`src/rtl/ex_wb_stage_if.sv`:
```
`default_nettype none
// ============================================================================
//  Module      : ex_wb_stage_if
//  Description : EX-side control/operand bundle and WB-side result bundle of
//                the execute-to-writeback boundary, including GPIO pins.
//  Revision    : 1.0  initial release
// ============================================================================
interface ex_wb_stage_if #(
  parameter int WIDTH = 32
);
  // EX-stage inputs
  logic             flush_EX;
  logic             regwrite_EX;
  logic [1:0]       regsel_EX;
  logic             enhilo_EX;
  logic             rdrt_EX;
  logic             gpio_out_EX;
  logic             gpio_in_EX;
  logic [4:0]       rs_EX;
  logic [4:0]       rt_EX;
  logic [4:0]       rd_EX;
  logic [WIDTH-1:0] readdata1_EX;
  logic [WIDTH-1:0] readdata2_EX;
  logic [WIDTH-1:0] lo_EX;
  logic [WIDTH-1:0] hi_EX;
  logic [WIDTH-1:0] gpio_in;

  // WB-stage / architectural outputs
  logic             regwrite_WB;
  logic [4:0]       writeaddr_WB;
  logic [WIDTH-1:0] writedata_WB;
  logic [WIDTH-1:0] fwd_a_EX;
  logic [WIDTH-1:0] fwd_b_EX;
  logic [WIDTH-1:0] hi_q;
  logic [WIDTH-1:0] lo_q;
  logic [WIDTH-1:0] gpio_out;

  // Pipeline side that issues EX instructions and observes results
  modport master (
    output flush_EX, regwrite_EX, regsel_EX, enhilo_EX, rdrt_EX,
           gpio_out_EX, gpio_in_EX, rs_EX, rt_EX, rd_EX,
           readdata1_EX, readdata2_EX, lo_EX, hi_EX, gpio_in,
    input  regwrite_WB, writeaddr_WB, writedata_WB, fwd_a_EX, fwd_b_EX,
           hi_q, lo_q, gpio_out
  );

  // The EX/WB stage itself
  modport slave (
    input  flush_EX, regwrite_EX, regsel_EX, enhilo_EX, rdrt_EX,
           gpio_out_EX, gpio_in_EX, rs_EX, rt_EX, rd_EX,
           readdata1_EX, readdata2_EX, lo_EX, hi_EX, gpio_in,
    output regwrite_WB, writeaddr_WB, writedata_WB, fwd_a_EX, fwd_b_EX,
           hi_q, lo_q, gpio_out
  );
endinterface
`default_nettype wire

```
`src/rtl/ex_wb_stage.sv`:
```
`default_nettype none
// ============================================================================
//  Module      : ex_wb_stage
//  Description : Execute-to-writeback boundary of a 3-stage MIPS pipeline.
//                Owns HI/LO and the GPIO output register, synchronises GPIO
//                input pins, registers the writeback packet and forwards the
//                WB result to the rs/rt operands of the instruction in EX.
//  Revision    : 1.0  initial release
// ============================================================================
module ex_wb_stage #(
  parameter int WIDTH       = 32,
  parameter int SYNC_STAGES = 2   // must be >= 2
) (
  input  wire logic   clk,
  input  wire logic   rst,
  ex_wb_stage_if.slave bus
);

  localparam logic [1:0] c_SEL_HI = 2'd1;
  localparam logic [1:0] c_SEL_LO = 2'd2;

  logic                               r_regwrite_wb;
  logic [4:0]                         r_writeaddr_wb;
  logic [WIDTH-1:0]                   r_writedata_wb;
  logic [WIDTH-1:0]                   r_hi;
  logic [WIDTH-1:0]                   r_lo;
  logic [WIDTH-1:0]                   r_gpio_out;
  logic [SYNC_STAGES-1:0][WIDTH-1:0]  r_sync;

  logic                               w_valid;
  logic [4:0]                         w_addr;
  logic [WIDTH-1:0]                   w_fwd_a;
  logic [WIDTH-1:0]                   w_fwd_b;
  logic [WIDTH-1:0]                   w_wdata;

  assign w_valid = ~bus.flush_EX;
  assign w_addr  = bus.rdrt_EX ? bus.rt_EX : bus.rd_EX;

  // WB->EX bypass; $0 never matches because its write enable is never set
  always_comb begin
    w_fwd_a = bus.readdata1_EX;
    w_fwd_b = bus.readdata2_EX;
    if (r_regwrite_wb && (r_writeaddr_wb == bus.rs_EX)) w_fwd_a = r_writedata_wb;
    if (r_regwrite_wb && (r_writeaddr_wb == bus.rt_EX)) w_fwd_b = r_writedata_wb;
  end

  // Writeback data select: GPIO read beats GPIO write beats HI/LO moves
  always_comb begin
    w_wdata = bus.lo_EX;
    if (bus.gpio_in_EX)                w_wdata = r_sync[SYNC_STAGES-1];
    else if (bus.gpio_out_EX)          w_wdata = w_fwd_b;
    else if (bus.regsel_EX == c_SEL_HI) w_wdata = r_hi;
    else if (bus.regsel_EX == c_SEL_LO) w_wdata = r_lo;
  end

  // Writeback packet register; address/data load every cycle, enable is qualified
  always_ff @(posedge clk) begin
    if (rst) begin
      r_regwrite_wb  <= 1'b0;
      r_writeaddr_wb <= '0;
      r_writedata_wb <= '0;
    end else begin
      r_regwrite_wb  <= w_valid & bus.regwrite_EX & (w_addr != 5'd0);
      r_writeaddr_wb <= w_addr;
      r_writedata_wb <= w_wdata;
    end
  end

  // Architectural HI/LO, loaded by mult/multu
  always_ff @(posedge clk) begin
    if (rst) begin
      r_hi <= '0;
      r_lo <= '0;
    end else if (w_valid && bus.enhilo_EX) begin
      r_hi <= bus.hi_EX;
      r_lo <= bus.lo_EX;
    end
  end

  // GPIO output register, driven from the forwarded rt operand
  always_ff @(posedge clk) begin
    if (rst)                                r_gpio_out <= '0;
    else if (w_valid && bus.gpio_out_EX)    r_gpio_out <= w_fwd_b;
  end

  // Free-running synchroniser chain for the asynchronous GPIO pins
  always_ff @(posedge clk) begin
    if (rst) r_sync <= '0;
    else     r_sync <= {r_sync[SYNC_STAGES-2:0], bus.gpio_in};
  end

  assign bus.regwrite_WB  = r_regwrite_wb;
  assign bus.writeaddr_WB = r_writeaddr_wb;
  assign bus.writedata_WB = r_writedata_wb;
  assign bus.fwd_a_EX     = w_fwd_a;
  assign bus.fwd_b_EX     = w_fwd_b;
  assign bus.hi_q         = r_hi;
  assign bus.lo_q         = r_lo;
  assign bus.gpio_out     = r_gpio_out;

endmodule
`default_nettype wire

```
`src/flat_wrapper.sv`:
```
// flat-port wrapper written by rule: the top's interface ports become plain ports
module ex_wb_stage_flat 
#(
  parameter int WIDTH       = 32,
  parameter int SYNC_STAGES = 2                  
)
  (clk, rst, bus_flush_EX, bus_regwrite_EX, bus_regsel_EX, bus_enhilo_EX, bus_rdrt_EX, bus_gpio_out_EX, bus_gpio_in_EX, bus_rs_EX, bus_rt_EX, bus_rd_EX, bus_readdata1_EX, bus_readdata2_EX, bus_lo_EX, bus_hi_EX, bus_gpio_in, bus_regwrite_WB, bus_writeaddr_WB, bus_writedata_WB, bus_fwd_a_EX, bus_fwd_b_EX, bus_hi_q, bus_lo_q, bus_gpio_out);
  ex_wb_stage_if #(.WIDTH(WIDTH)) bus_i ();
  input  wire logic clk;
  input  wire logic rst;
  input wire logic [$bits(bus_i.flush_EX)-1:0] bus_flush_EX;
  input wire logic [$bits(bus_i.regwrite_EX)-1:0] bus_regwrite_EX;
  input wire logic [$bits(bus_i.regsel_EX)-1:0] bus_regsel_EX;
  input wire logic [$bits(bus_i.enhilo_EX)-1:0] bus_enhilo_EX;
  input wire logic [$bits(bus_i.rdrt_EX)-1:0] bus_rdrt_EX;
  input wire logic [$bits(bus_i.gpio_out_EX)-1:0] bus_gpio_out_EX;
  input wire logic [$bits(bus_i.gpio_in_EX)-1:0] bus_gpio_in_EX;
  input wire logic [$bits(bus_i.rs_EX)-1:0] bus_rs_EX;
  input wire logic [$bits(bus_i.rt_EX)-1:0] bus_rt_EX;
  input wire logic [$bits(bus_i.rd_EX)-1:0] bus_rd_EX;
  input wire logic [$bits(bus_i.readdata1_EX)-1:0] bus_readdata1_EX;
  input wire logic [$bits(bus_i.readdata2_EX)-1:0] bus_readdata2_EX;
  input wire logic [$bits(bus_i.lo_EX)-1:0] bus_lo_EX;
  input wire logic [$bits(bus_i.hi_EX)-1:0] bus_hi_EX;
  input wire logic [$bits(bus_i.gpio_in)-1:0] bus_gpio_in;
  output wire logic [$bits(bus_i.regwrite_WB)-1:0] bus_regwrite_WB;
  output wire logic [$bits(bus_i.writeaddr_WB)-1:0] bus_writeaddr_WB;
  output wire logic [$bits(bus_i.writedata_WB)-1:0] bus_writedata_WB;
  output wire logic [$bits(bus_i.fwd_a_EX)-1:0] bus_fwd_a_EX;
  output wire logic [$bits(bus_i.fwd_b_EX)-1:0] bus_fwd_b_EX;
  output wire logic [$bits(bus_i.hi_q)-1:0] bus_hi_q;
  output wire logic [$bits(bus_i.lo_q)-1:0] bus_lo_q;
  output wire logic [$bits(bus_i.gpio_out)-1:0] bus_gpio_out;
  assign bus_i.flush_EX = bus_flush_EX;
  assign bus_i.regwrite_EX = bus_regwrite_EX;
  assign bus_i.regsel_EX = bus_regsel_EX;
  assign bus_i.enhilo_EX = bus_enhilo_EX;
  assign bus_i.rdrt_EX = bus_rdrt_EX;
  assign bus_i.gpio_out_EX = bus_gpio_out_EX;
  assign bus_i.gpio_in_EX = bus_gpio_in_EX;
  assign bus_i.rs_EX = bus_rs_EX;
  assign bus_i.rt_EX = bus_rt_EX;
  assign bus_i.rd_EX = bus_rd_EX;
  assign bus_i.readdata1_EX = bus_readdata1_EX;
  assign bus_i.readdata2_EX = bus_readdata2_EX;
  assign bus_i.lo_EX = bus_lo_EX;
  assign bus_i.hi_EX = bus_hi_EX;
  assign bus_i.gpio_in = bus_gpio_in;
  assign bus_regwrite_WB = bus_i.regwrite_WB;
  assign bus_writeaddr_WB = bus_i.writeaddr_WB;
  assign bus_writedata_WB = bus_i.writedata_WB;
  assign bus_fwd_a_EX = bus_i.fwd_a_EX;
  assign bus_fwd_b_EX = bus_i.fwd_b_EX;
  assign bus_hi_q = bus_i.hi_q;
  assign bus_lo_q = bus_i.lo_q;
  assign bus_gpio_out = bus_i.gpio_out;
  ex_wb_stage #(.WIDTH(WIDTH), .SYNC_STAGES(SYNC_STAGES)) u_core (.clk(clk), .rst(rst), .bus(bus_i));
endmodule
```
`config.mk`:
```
export PLATFORM = asap7
export DESIGN_NAME = ex_wb_stage_flat
export DESIGN_NICKNAME = d
export VERILOG_FILES = /design/src/rtl/ex_wb_stage_if.sv /design/src/rtl/ex_wb_stage.sv /design/src/flat_wrapper.sv
export SDC_FILE = /design/constraint.sdc
export NUM_CORES = 1
export LEC_CHECK = 0
export ABC_AREA = 1
export BUFFER_PORTS_ARGS = -buffer_cell BUFx4_ASAP7_75t_R
export CAP_MARGIN = 10
export CORE_MARGIN = 1.2
export CORE_UTILIZATION = 50
export CORNER = TC
export CTS_CLUSTER_DIAMETER = 25
export DETAILED_ROUTE_END_ITERATION = 7
export PLACE_DENSITY_LB_ADDON = 0.2
export SETUP_SLACK_MARGIN = 5.0
export SYNTH_ARGS = -nofsm -noshare
export SYNTH_HDL_FRONTEND = slang
export SYNTH_SLANG_ARGS = --single-unit
```
`constraint.sdc`:
```
# times in ps, capacitances in fF
create_clock -name clk -period 340 [get_ports clk]
set_clock_uncertainty 5 [all_clocks]
set_input_delay 34 -clock clk [delete_from_list [all_inputs] [get_ports clk]]
set_output_delay 34 -clock clk [all_outputs]
set_load 2 [all_outputs]
```
==> results.json, run 1 <==
{
  "grt_pass1_vias": 12200,
  "avgRoutedWirePerCell_um": 2.32,
  "synth_cells": 1183,
  "area_growth_pct": 56.7,
  "initial_core_util_pct": 51.2,
  "period_share_pct": 120,
  "nets": 2061,
  "fin_crit_ps": 407,
  "dieWidth_um": 19.5,
  "grt-ovfl-total": 0,
  "clk_latency_ps": 92,
  "drt_iter0_markers": 167,
  "dr.pass1.iters": 4,
  "worstPathCellList": "BUFx3 -> XNOR2x2 -> OR3x1 -> OR2x6 -> BUFx12f -> NOR2x1 -> AO21x1 -> BUFx4",
  "ys_seq_area_share_pct": 39.7,
  "wl_um": 4660,
  "cp_data_arrival_time_ps": 368,
  "numCtsBuffers": 17,
  "ios": 383,
  "min_path_type": "input pin to flip-flop",
  "grt_usage_pct": 13.9,
  "port_buffers": 382,
  "cts_tree": "done",
  "cts.clk_slew.worst_paths_ps": 24,
  "leakagePower_nw": 215,
  "violations": "negative setup slack",
  "fmax_mhz": 2460,
  "syn_area_per_cell_um2": 0.123,
  "cts_buffer_depth": 2,
  "ir_worst_vdd_uv": 4640,
  "gp_congestion": 0.598,
  "cp_max_fo": 10,
  "finalHoldViolations": 0,
  "dp_hpwl_um": 3090,
  "dieHeight_um": 19.5,
  "p_per_area_mw_per_mm2": 8270,
  "clockRootBuffer": "BUFx4",
  "routed_via_density": 6.53,
  "rsz0062_at_grt": "true",
  "maxCapViolations": 0,
  "max-slew-margin-rel_pct": 25.3,
  "start_kind": "flip-flop",
  "synthDistinctLibCells": 25,
  "finalSetupTns_ps": -3538,
  "final_layout_size_suffix_gt1_share_pct": 56.9,
  "status": "finished with violations",
  "timing_worst_setup_path_type": "flip-flop to output port",
  "endpoint_kind": "output port",
  "drv_slew": 0,
  "setup_slack_ps": -67.3,
  "h-tree-depth": 4,
  "layout_common_cells": "349 x BUFx4, 280 x BUFx2, 198 x DFFHQNx1, 179 x INVx1, 100 x AOI21x1",
  "final_common_cell": "BUFx4",
  "place_ws_ps": 24.8,
  "antennaDiodeCount": 0,
  "clock-sinks": 198,
  "coreArea_um2": 284,
  "dieArea_um2": 378,
  "crit_slowest_cell": "DFFHQNx1",
  "syn_area_um2": 145,
  "worst_pin_slew_ps": 239,
  "vias": 13100,
  "max_stage_delay_ps": 60,
  "synth-warning-count": 1,
  "grt_pass1_wl_um": 6670,
  "synth_nets": 1368,
  "ys_ff_latch": 198,
  "setup_viol": 64,
  "rows": 62,
  "critPathRequiredTime_ps": 301,
  "drc": 0,
  "grt_max_degree": 105,
  "place_area_um2": 184,
  "antenna_left": 0,
  "fin_area_um2": 228
}
[layer usage]
metal / vias up / part of all wire (%) / wire length [µm] / GRT usage, %
M1: 5109 / - / - / -
M2: 6895 / 34 / 1570 / 28.8
M4: 240 / 9.4 / 436 / 5.21
M3: 905 / 51 / 2380 / 28.7
M7: - / 0 / 0 / 0
M5: 0 / 5.8 / 272 / 5.09
M6: 0 / 0 / 0 / 0
[through the flow]
step | hold WS, ps | power [mW] | utilization [%] | instances
5_1_grt | 2.02 | 1.92 | 80.2 | 2013
3_5_place_dp | 44.2 | 1.19 | 65.0 | 1633
4_1_cts | 0.215 | 1.86 | 77.6 | 1969
6_report | 6.90 | 1.88 | 80.2 | 2013
3_3_place_gp | 44.0 | 1.18 | 65.0 | 1633
2_1_floorplan | 31.8 | 1.02 | - | 1183
[worst max-delay path: cells and delay by family, from the launching register on]
family / cells / cell delay, ps
simple gates: 3 / 82
buf+inv: 3 / 76
flops: 1 / 60
xor+xnor: 1 / 35
compound gates: 1 / 18
[report_power, final]
group	internal, mW	total, mW	switching [mW]	leakage [nW]
combinational	0.284	0.509	0.224	161
clock	0.259	0.609	0.351	8.75
sequential	0.729	0.765	0.0357	44.7
total	1.27	1.88	0.611	215
[cells by family after synthesis]
logic type                share of synthesized area [%]
and+or+nand+nor                                    20.4
xor gates and xnor gates                           1.43
AOI/OAI and AO/OA                                  27.8
DFF                                                39.7
buffers and inverters                              10.7
[Yosys cell counts, drive strengths merged]
master / instances / area share, %
AND2: 52 / 3.2
AND4: 1 / 0.070
AO21: 69 / 4.2
AOI21: 100 / 8.0
BUF: 84 / 4.8
DFFHQN: 198 / 40
INV: 196 / 5.9
NAND2: 104 / 6.5
NAND3: 14 / 1.5
NOR2: 131 / 8.0
OA21: 60 / 4.2
OA211: 64 / 5.1
OAI21: 78 / 6.3
OR2: 16 / 0.96
OR3: 3 / 0.18
XNOR2: 10 / 1.1
XOR2: 3 / 0.33
[sequential cells by signal, indices dropped and copies added, names as in the netlist]
name / cells
u_core.bus.writeaddr_WB: 5
u_core.bus.gpio_out: 32
u_core.bus.writedata_WB: 32
u_core.bus.lo_q: 32
u_core.bus.hi_q: 32
u_core.r_sync: 64
u_core.bus.regwrite_WB: 1
[final timing paths]
check / from / to / slack [ps] / cells after the start
max: u_core.bus.writeaddr_WB[0] / bus_fwd_a_EX[3] / -67 / 8
min: bus_readdata2_EX[9] / u_core.bus.gpio_out[9] / 7 / 5
max reg2reg: u_core.bus.writeaddr_WB[2] / u_core.bus.gpio_out[16] / 20 / 10
min reg2reg: u_core.r_sync[25] / u_core.r_sync[57] / 40 / 1
[timing repair]
| action | CTS | global route |
|---|---|---|
| setup buffers | 31 | 33 |
| pin swaps | 36 | 41 |
| setup endpoints to repair | 64 | 64 |
| resized for setup | 100 | 98 |
| gates cloned | 4 | 3 |
| endpoints found under the hold margin | 138 | 11 |
| hold buffers | 269 | 11 |
[final cells by class]
type,instances,area (µm²)
multi-input cells,705,77.2
repair buffers,757,72.1
flip-flops and latches,198,57.7
fillers,1165,56.1
inverters,196,8.95
clock inverters,15,4.59
well taps,124,3.62
clock buffers,17,3.37
repair inverters,1,0.146
Power figures use the tool's default switching activity.
==> run 2, diff against run 1 <==
--- a/config.mk
+++ b/config.mk
@@ -6,15 +6,16 @@
 export NUM_CORES = 1
 export LEC_CHECK = 0
 export ABC_AREA = 1
-export BUFFER_PORTS_ARGS = -buffer_cell BUFx4_ASAP7_75t_R
 export CAP_MARGIN = 10
 export CORE_MARGIN = 1.2
 export CORE_UTILIZATION = 50
 export CORNER = TC
 export CTS_CLUSTER_DIAMETER = 25
 export DETAILED_ROUTE_END_ITERATION = 7
+export DONT_BUFFER_PORTS = 1
 export PLACE_DENSITY_LB_ADDON = 0.2
 export SETUP_SLACK_MARGIN = 5.0
 export SYNTH_ARGS = -nofsm -noshare
 export SYNTH_HDL_FRONTEND = slang
 export SYNTH_SLANG_ARGS = --single-unit
+export TNS_END_PERCENT = 50
==> run 2 against run 1 <==
The run still ends with negative setup slack unresolved. Combinational power fell by 24%. Critical path depth down 1. Register-to-register slack got worse by 7 ps.
==> results.json, run 2 (same netlist as run 1, synthesis figures left out) <==
{
  "status": "finished with violations",
  "violations": "negative setup slack",
  "grt_usage_pct": 12.3,
  "antenna_left": 0,
  "worst_hold_slack_ps": 1.11,
  "ios": 383,
  "grt_util_m4_pct": 4.87,
  "r2r-end": "u_core.bus.writedata_WB[21]",
  "nets": 1831,
  "min_path_type": "input pin to flip-flop",
  "timing_worst_setup_path_type": "flip-flop to output port",
  "grt-ovfl-total": 0,
  "p_per_area_mw_per_mm2": 8980,
  "dieWidth_um": 19.5,
  "dieHeight_um": 19.5,
  "p_switching_mw": 0.539,
  "grt_pass1_vias": 10200,
  "setup_viol": 61,
  "setup_slack_ps": -47.3,
  "final_common_cell": "BUFx2",
  "cts.clk_slew.worst_paths_ps": 21,
  "routed_via_density": 6.85,
  "max-slew-margin-rel_pct": 23.4,
  "grt.busiest_layer": "M2",
  "cp_max_fo": 8,
  "grtUsagem3_pct": 23.3,
  "cts_buffer_depth": 2,
  "h-tree-depth": 4,
  "cts_tree": "done",
  "numCtsBuffers": 17,
  "area_growth_pct": 32.8,
  "layout_common_cells": "490 x BUFx2, 198 x DFFHQNx1, 175 x INVx1, 117 x NOR2x1, 100 x AOI21x1",
  "worstHoldStart": "rst",
  "critPathRequiredTime_ps": 301,
  "drv_slew": 0,
  "initial_core_util_pct": 51.2,
  "period_share_pct": 114,
  "clk_latency_ps": 89,
  "swShare_pct": 31.1,
  "maxCapViolations": 0,
  "vias": 12200,
  "grt_pass1_wl_um": 5830,
  "max_stage_delay_ps": 62,
  "grt.m2_usage_pct": 27.7,
  "rsz0062_at_grt": "true",
  "port_buffers": 0,
  "start_kind": "flip-flop",
  "coreArea_um2": 284,
  "rows": 62,
  "wl_um": 4410,
  "reg2reg_slack_ps": 13,
  "finalHoldViolations": 0,
  "worst_pin_slew_ps": 245,
  "grt_max_degree": 129,
  "reg2reg_from": "u_core.bus.writeaddr_WB[0]",
  "final_layout_size_suffix_gt1_share_pct": 49.4,
  "top_register": "u_core.r_sync",
  "finalSetupTns_ps": -1957,
  "crit_slowest_cell": "DFFHQNx1",
  "intPower_mw": 1.19,
  "largest_reg_flops": 64,
  "fin_crit_ps": 387,
  "clockRootBuffer": "BUFx4",
  "power.share.clock_pct": 33.6,
  "fmax_mhz": 2580,
  "hold_path_depth": 3,
  "comb_power_share_pct": 22.3,
  "r2r.worst_path.cells": 12,
  "hold-path-endpoint": "u_core.bus.gpio_out[27]",
  "power.share.sequential_pct": 44.1,
  "ir_worst_vdd_uv": 4450,
  "drc": 0,
  "worstPathCellList": "BUFx3 -> XNOR2x2 -> OR3x1 -> OR2x6 -> BUFx12f -> NOR2x2 -> AO21x1",
  "leakagePower_nw": 165,
  "dp_hpwl_um": 2860,
  "gp_congestion": 0.578,
  "endpoint_kind": "output port",
  "dr.pass1.iters": 4,
  "clock-sinks": 198,
  "avgRoutedWirePerCell_um": 2.47,
  "antennaDiodeCount": 0,
  "cp_data_arrival_time_ps": 348,
  "dieArea_um2": 378,
  "drt_iter0_markers": 187
}
## run 2: changes by cell type in the layout (fill, tap and decap cells not counted), moves of 15 or more
cell / delta
BUFx6f: -35
BUFx2: +210
NOR2x2: -26
BUFx4: -347
BUFx3: -40
NOR2x1: +26
AND2x2: +15
AND2x4: -15
## run 2: worst max-delay path by stage
| stage | startpoint | to | slack, ps | cells past startpoint |
|---|---|---|---|---|
| 2_1_floorplan | u_core.bus.writeaddr_WB[4] | bus_fwd_b_EX[0] | 49 | 8 |
| 6_report | u_core.bus.writeaddr_WB[4] | bus_fwd_a_EX[5] | -47 | 7 |
| 3_5_place_dp | u_core.bus.writeaddr_WB[1] | u_core.bus.gpio_out[7] | 35 | 7 |
| 5_1_grt | u_core.bus.writeaddr_WB[4] | bus_fwd_a_EX[5] | -60 | 7 |
| 4_1_cts | u_core.bus.writeaddr_WB[4] | bus_fwd_a_EX[0] | -41 | 7 |
| 3_3_place_gp | u_core.bus.writeaddr_WB[1] | u_core.bus.gpio_out[7] | 38 | 7 |
## run 2: power groups by stage
| stage | Combinational, mW | Sequential (mW) | Clock (mW) |
|---|---|---|---|
| detailed placement | 0.248 | 0.789 | 0 |
| global route | 0.402 | 0.766 | 0.602 |
| CTS | 0.331 | 0.764 | 0.583 |
| global placement | 0.247 | 0.789 | 0 |
| finish | 0.386 | 0.765 | 0.582 |
| floorplan | 0.239 | 0.784 | 0 |
## run 2: timing repair
| item | in CTS | in global routing |
|---|---|---|
| hold buffers | 260 | 230 |
| setup buffers | 11 | 0 |
| cloned | 6 | 1 |
| endpoints found under the setup margin | 64 | 64 |
| pin swaps | 7 | 14 |
| endpoints found under the hold margin | 198 | 137 |
## run 2: through the flow
| step | area, µm² | instances | setup WS, ps | power, mW | utilization [%] |
|---|---|---|---|---|---|
| 5_1_grt | 193 | 1783 | -59.9 | 1.77 | 68.0 |
| 3_5_place_dp | 144 | 1242 | 35.0 | 1.04 | 50.8 |
| 2_1_floorplan | 145 | 1183 | 49.0 | 1.02 | - |
| 3_3_place_gp | 144 | 1242 | 37.6 | 1.04 | 50.8 |
| 6_report | 193 | 1783 | -47.3 | 1.73 | 68.0 |
| 4_1_cts | 175 | 1551 | -40.9 | 1.68 | 61.7 |
## run 2: layout make-up
class | count | area [µm²]
clock buffer | 20 | 3.99
clock inverter | 12 | 3.62
fill | 1340 | 90.8
inverter | 196 | 8.94
multi-input combinational | 705 | 73.7
sequential | 198 | 57.7
tap | 124 | 3.62
timing repair buffer | 528 | 41.4
## run 2: metal layers
layer	vias up	wire (µm)
M7	-	0
M6	0	0
M5	0	239
M4	247	475
M3	975	2130
M2	6336	1570
M1	4660	-
## run 2: worst max-delay path, delay by kind of cell, from the launching register on
family | cells | cell delay (ps)
compound gates | 1 | 26
xor+xnor | 1 | 34
buf+inv | 2 | 50
flops | 1 | 62
simple gates | 3 | 81
==> run 3, diff against run 2 <==
--- a/config.mk
+++ b/config.mk
@@ -6,13 +6,14 @@
 export NUM_CORES = 1
 export LEC_CHECK = 0
 export ABC_AREA = 1
-export CAP_MARGIN = 10
+export CAP_MARGIN = 20
 export CORE_MARGIN = 1.2
 export CORE_UTILIZATION = 50
 export CORNER = TC
 export CTS_CLUSTER_DIAMETER = 25
 export DETAILED_ROUTE_END_ITERATION = 7
 export DONT_BUFFER_PORTS = 1
+export HOLD_SLACK_MARGIN = 2.0
 export PLACE_DENSITY_LB_ADDON = 0.2
 export SETUP_SLACK_MARGIN = 5.0
 export SYNTH_ARGS = -nofsm -noshare
==> run 3 against run 2 <==
The run still ends with negative setup slack unresolved. Sequential cell count did not move. Register-to-register slack hardly changed. Fmax increased by 0.77%. First-iteration DRC count shrank 8.6%. Die area unchanged. Worst setup slack improved by 2.9 ps. Critical path type unchanged. Largest power group unchanged. Highest routed layer unchanged.
==> results.json, run 3 (same netlist as run 1, synthesis figures left out) <==
{
  "swShare_pct": 31.1,
  "r2r.worst_path.cells": 12,
  "hold-path-endpoint": "u_core.bus.gpio_out[3]",
  "hold_path_depth": 5,
  "dp_hpwl_um": 2860,
  "cts_tree": "done",
  "ios": 383,
  "path_delay_family": "simple AND/OR/NAND/NOR gates",
  "timing_worst_setup_path_type": "flip-flop to output port",
  "drv_slew": 0,
  "reg2reg_from": "u_core.bus.writeaddr_WB[0]",
  "worstHoldStart": "bus_readdata2_EX[3]",
  "p_per_area_mw_per_mm2": 8910,
  "instances_no_fill": 1814,
  "clk_latency_ps": 89,
  "setup_viol": 63,
  "crit_buf_inv": 2,
  "fin_crit_ps": 384,
  "endpoint_kind": "output port",
  "initial_core_util_pct": 51.2,
  "port_buffers": 0,
  "grt_max_degree": 129,
  "reg2reg_slack_ps": 12,
  "routed_via_density": 6.80,
  "finalHoldViolations": 0,
  "nets": 1862,
  "fin_area_um2": 195,
  "worst_hold_slack_ps": 5.76,
  "maxCapViolations": 0,
  "wl_um": 4450,
  "dieHeight_um": 19.5,
  "vias": 12300,
  "cp_max_fo": 7,
  "period_share_pct": 113,
  "intPower_mw": 1.20,
  "critPathRequiredTime_ps": 301,
  "coreArea_um2": 284,
  "rsz0062_at_grt": "true",
  "worst_pin_slew_ps": 246,
  "final_layout_size_suffix_gt1_share_pct": 50.3,
  "drc": 0,
  "violations": "negative setup slack",
  "largest_reg_flops": 64,
  "worstPathCellList": "BUFx3 -> XNOR2x2 -> OR3x1 -> OR2x6 -> BUFx12f -> NOR2x1 -> AO21x1",
  "top_register": "u_core.r_sync",
  "antenna_left": 0,
  "h-tree-depth": 4,
  "r2r-end": "u_core.bus.writedata_WB[21]",
  "avgRoutedWirePerCell_um": 2.45,
  "dieArea_um2": 378,
  "comb_power_share_pct": 22.6,
  "rows": 62,
  "antennaDiodeCount": 0,
  "crit_slowest_cell": "DFFHQNx1",
  "area_growth_pct": 34.3,
  "numCtsBuffers": 17,
  "fmax_mhz": 2600,
  "grt_pass1_wl_um": 5820,
  "final_common_cell": "BUFx2",
  "ir_worst_vdd_uv": 4440,
  "grt-ovfl-total": 0,
  "start_kind": "flip-flop",
  "leakagePower_nw": 167,
  "clock-sinks": 198,
  "cts.clk_slew.worst_paths_ps": 21,
  "grt_usage_pct": 12.3,
  "p_switching_mw": 0.541,
  "setup_slack_ps": -44.4,
  "gp_congestion": 0.578,
  "min_path_type": "input pin to flip-flop",
  "max-slew-margin-rel_pct": 23.1,
  "dr.pass1.iters": 4,
  "power.share.sequential_pct": 44.0,
  "layout_common_cells": "521 x BUFx2, 198 x DFFHQNx1, 175 x INVx1, 117 x NOR2x1, 100 x AOI21x1",
  "drt_iter0_markers": 171,
  "clockRootBuffer": "BUFx4",
  "grt_pass1_vias": 10200,
  "dp.cells": 1242,
  "place_area_um2": 144,
  "cp_data_arrival_time_ps": 345,
  "status": "finished with violations",
  "cts_buffer_depth": 2,
  "max_stage_delay_ps": 62,
  "power.share.clock_pct": 33.4,
  "dieWidth_um": 19.5
}
[run 3: changes by cell type in the layout (fill, tap and decap cells not counted)]
cell | previous run | this run
BUFx2 | 490 | 521
[run 3: final cells by class]
type / count / area, µm²
clock buffers: 20 / 3.99
multi-input cells: 705 / 73.7
flip-flops and latches: 198 / 57.7
inverters: 196 / 8.94
repair buffers: 559 / 43.7
clock inverters: 12 / 3.62
fillers: 1324 / 88.6
well taps: 124 / 3.62
[run 3: worst reg2reg max path: cells and delay by family, from the launching register on]
kind / cells / stage delay (ps)
flops: 1 / 62
compound gates: 3 / 35
xor+xnor: 1 / 30
buf+inv: 5 / 125
simple gates: 3 / 56
[run 3: repair_timing]
action	CTS	global route
setup endpoints to repair	64	64
hold endpoints to repair	198	145
cloned	6	1
setup buffers	11	0
pin swaps	7	14
hold buffers	260	261
[run 3: power by group through the flow]
| stage | Sequential (mW) | Combinational, mW | Clock (mW) |
|---|---|---|---|
| after floorplan | 0.784 | 0.239 | 0 |
| after CTS | 0.764 | 0.331 | 0.583 |
| final | 0.765 | 0.393 | 0.582 |
| after global placement | 0.789 | 0.247 | 0 |
| after global routing | 0.766 | 0.409 | 0.603 |
| after detailed placement | 0.789 | 0.248 | 0 |
[run 3: stage by stage]
step / util, % / setup slack, ps / setup TNS [ps] / power [mW]
after floorplan: - / 49.0 / 0 / 1.02
after detailed placement: 50.8 / 35.0 / 0 / 1.04
after global placement: 50.8 / 37.6 / 0 / 1.04
after global routing: 68.8 / -56.6 / -2701 / 1.78
final: 68.8 / -44.4 / -1957 / 1.74
after CTS: 61.7 / -40.9 / -1789 / 1.68
[run 3: worst max path at each step]
stage | start | end | cells past startpoint
after floorplan | u_core.bus.writeaddr_WB[4] | bus_fwd_b_EX[0] | 8
after global placement | u_core.bus.writeaddr_WB[1] | u_core.bus.gpio_out[7] | 7
after detailed placement | u_core.bus.writeaddr_WB[1] | u_core.bus.gpio_out[7] | 7
after CTS | u_core.bus.writeaddr_WB[4] | bus_fwd_a_EX[0] | 7
after global routing | u_core.bus.writeaddr_WB[4] | bus_fwd_a_EX[5] | 7
final | u_core.bus.writeaddr_WB[4] | bus_fwd_a_EX[1] | 7
[run 3: routing by layer]
| layer | GRT usage, % | wire [µm] | vias to the layer above |
|---|---|---|---|
| M1 | - | - | 4723 |
| M2 | 27.7 | 1580 | 6427 |
| M3 | 23.3 | 2170 | 944 |
| M4 | 4.88 | 469 | 240 |
| M5 | 4.59 | 233 | 0 |
| M6 | 0 | 0 | 0 |
| M7 | 0 | 0 | - |
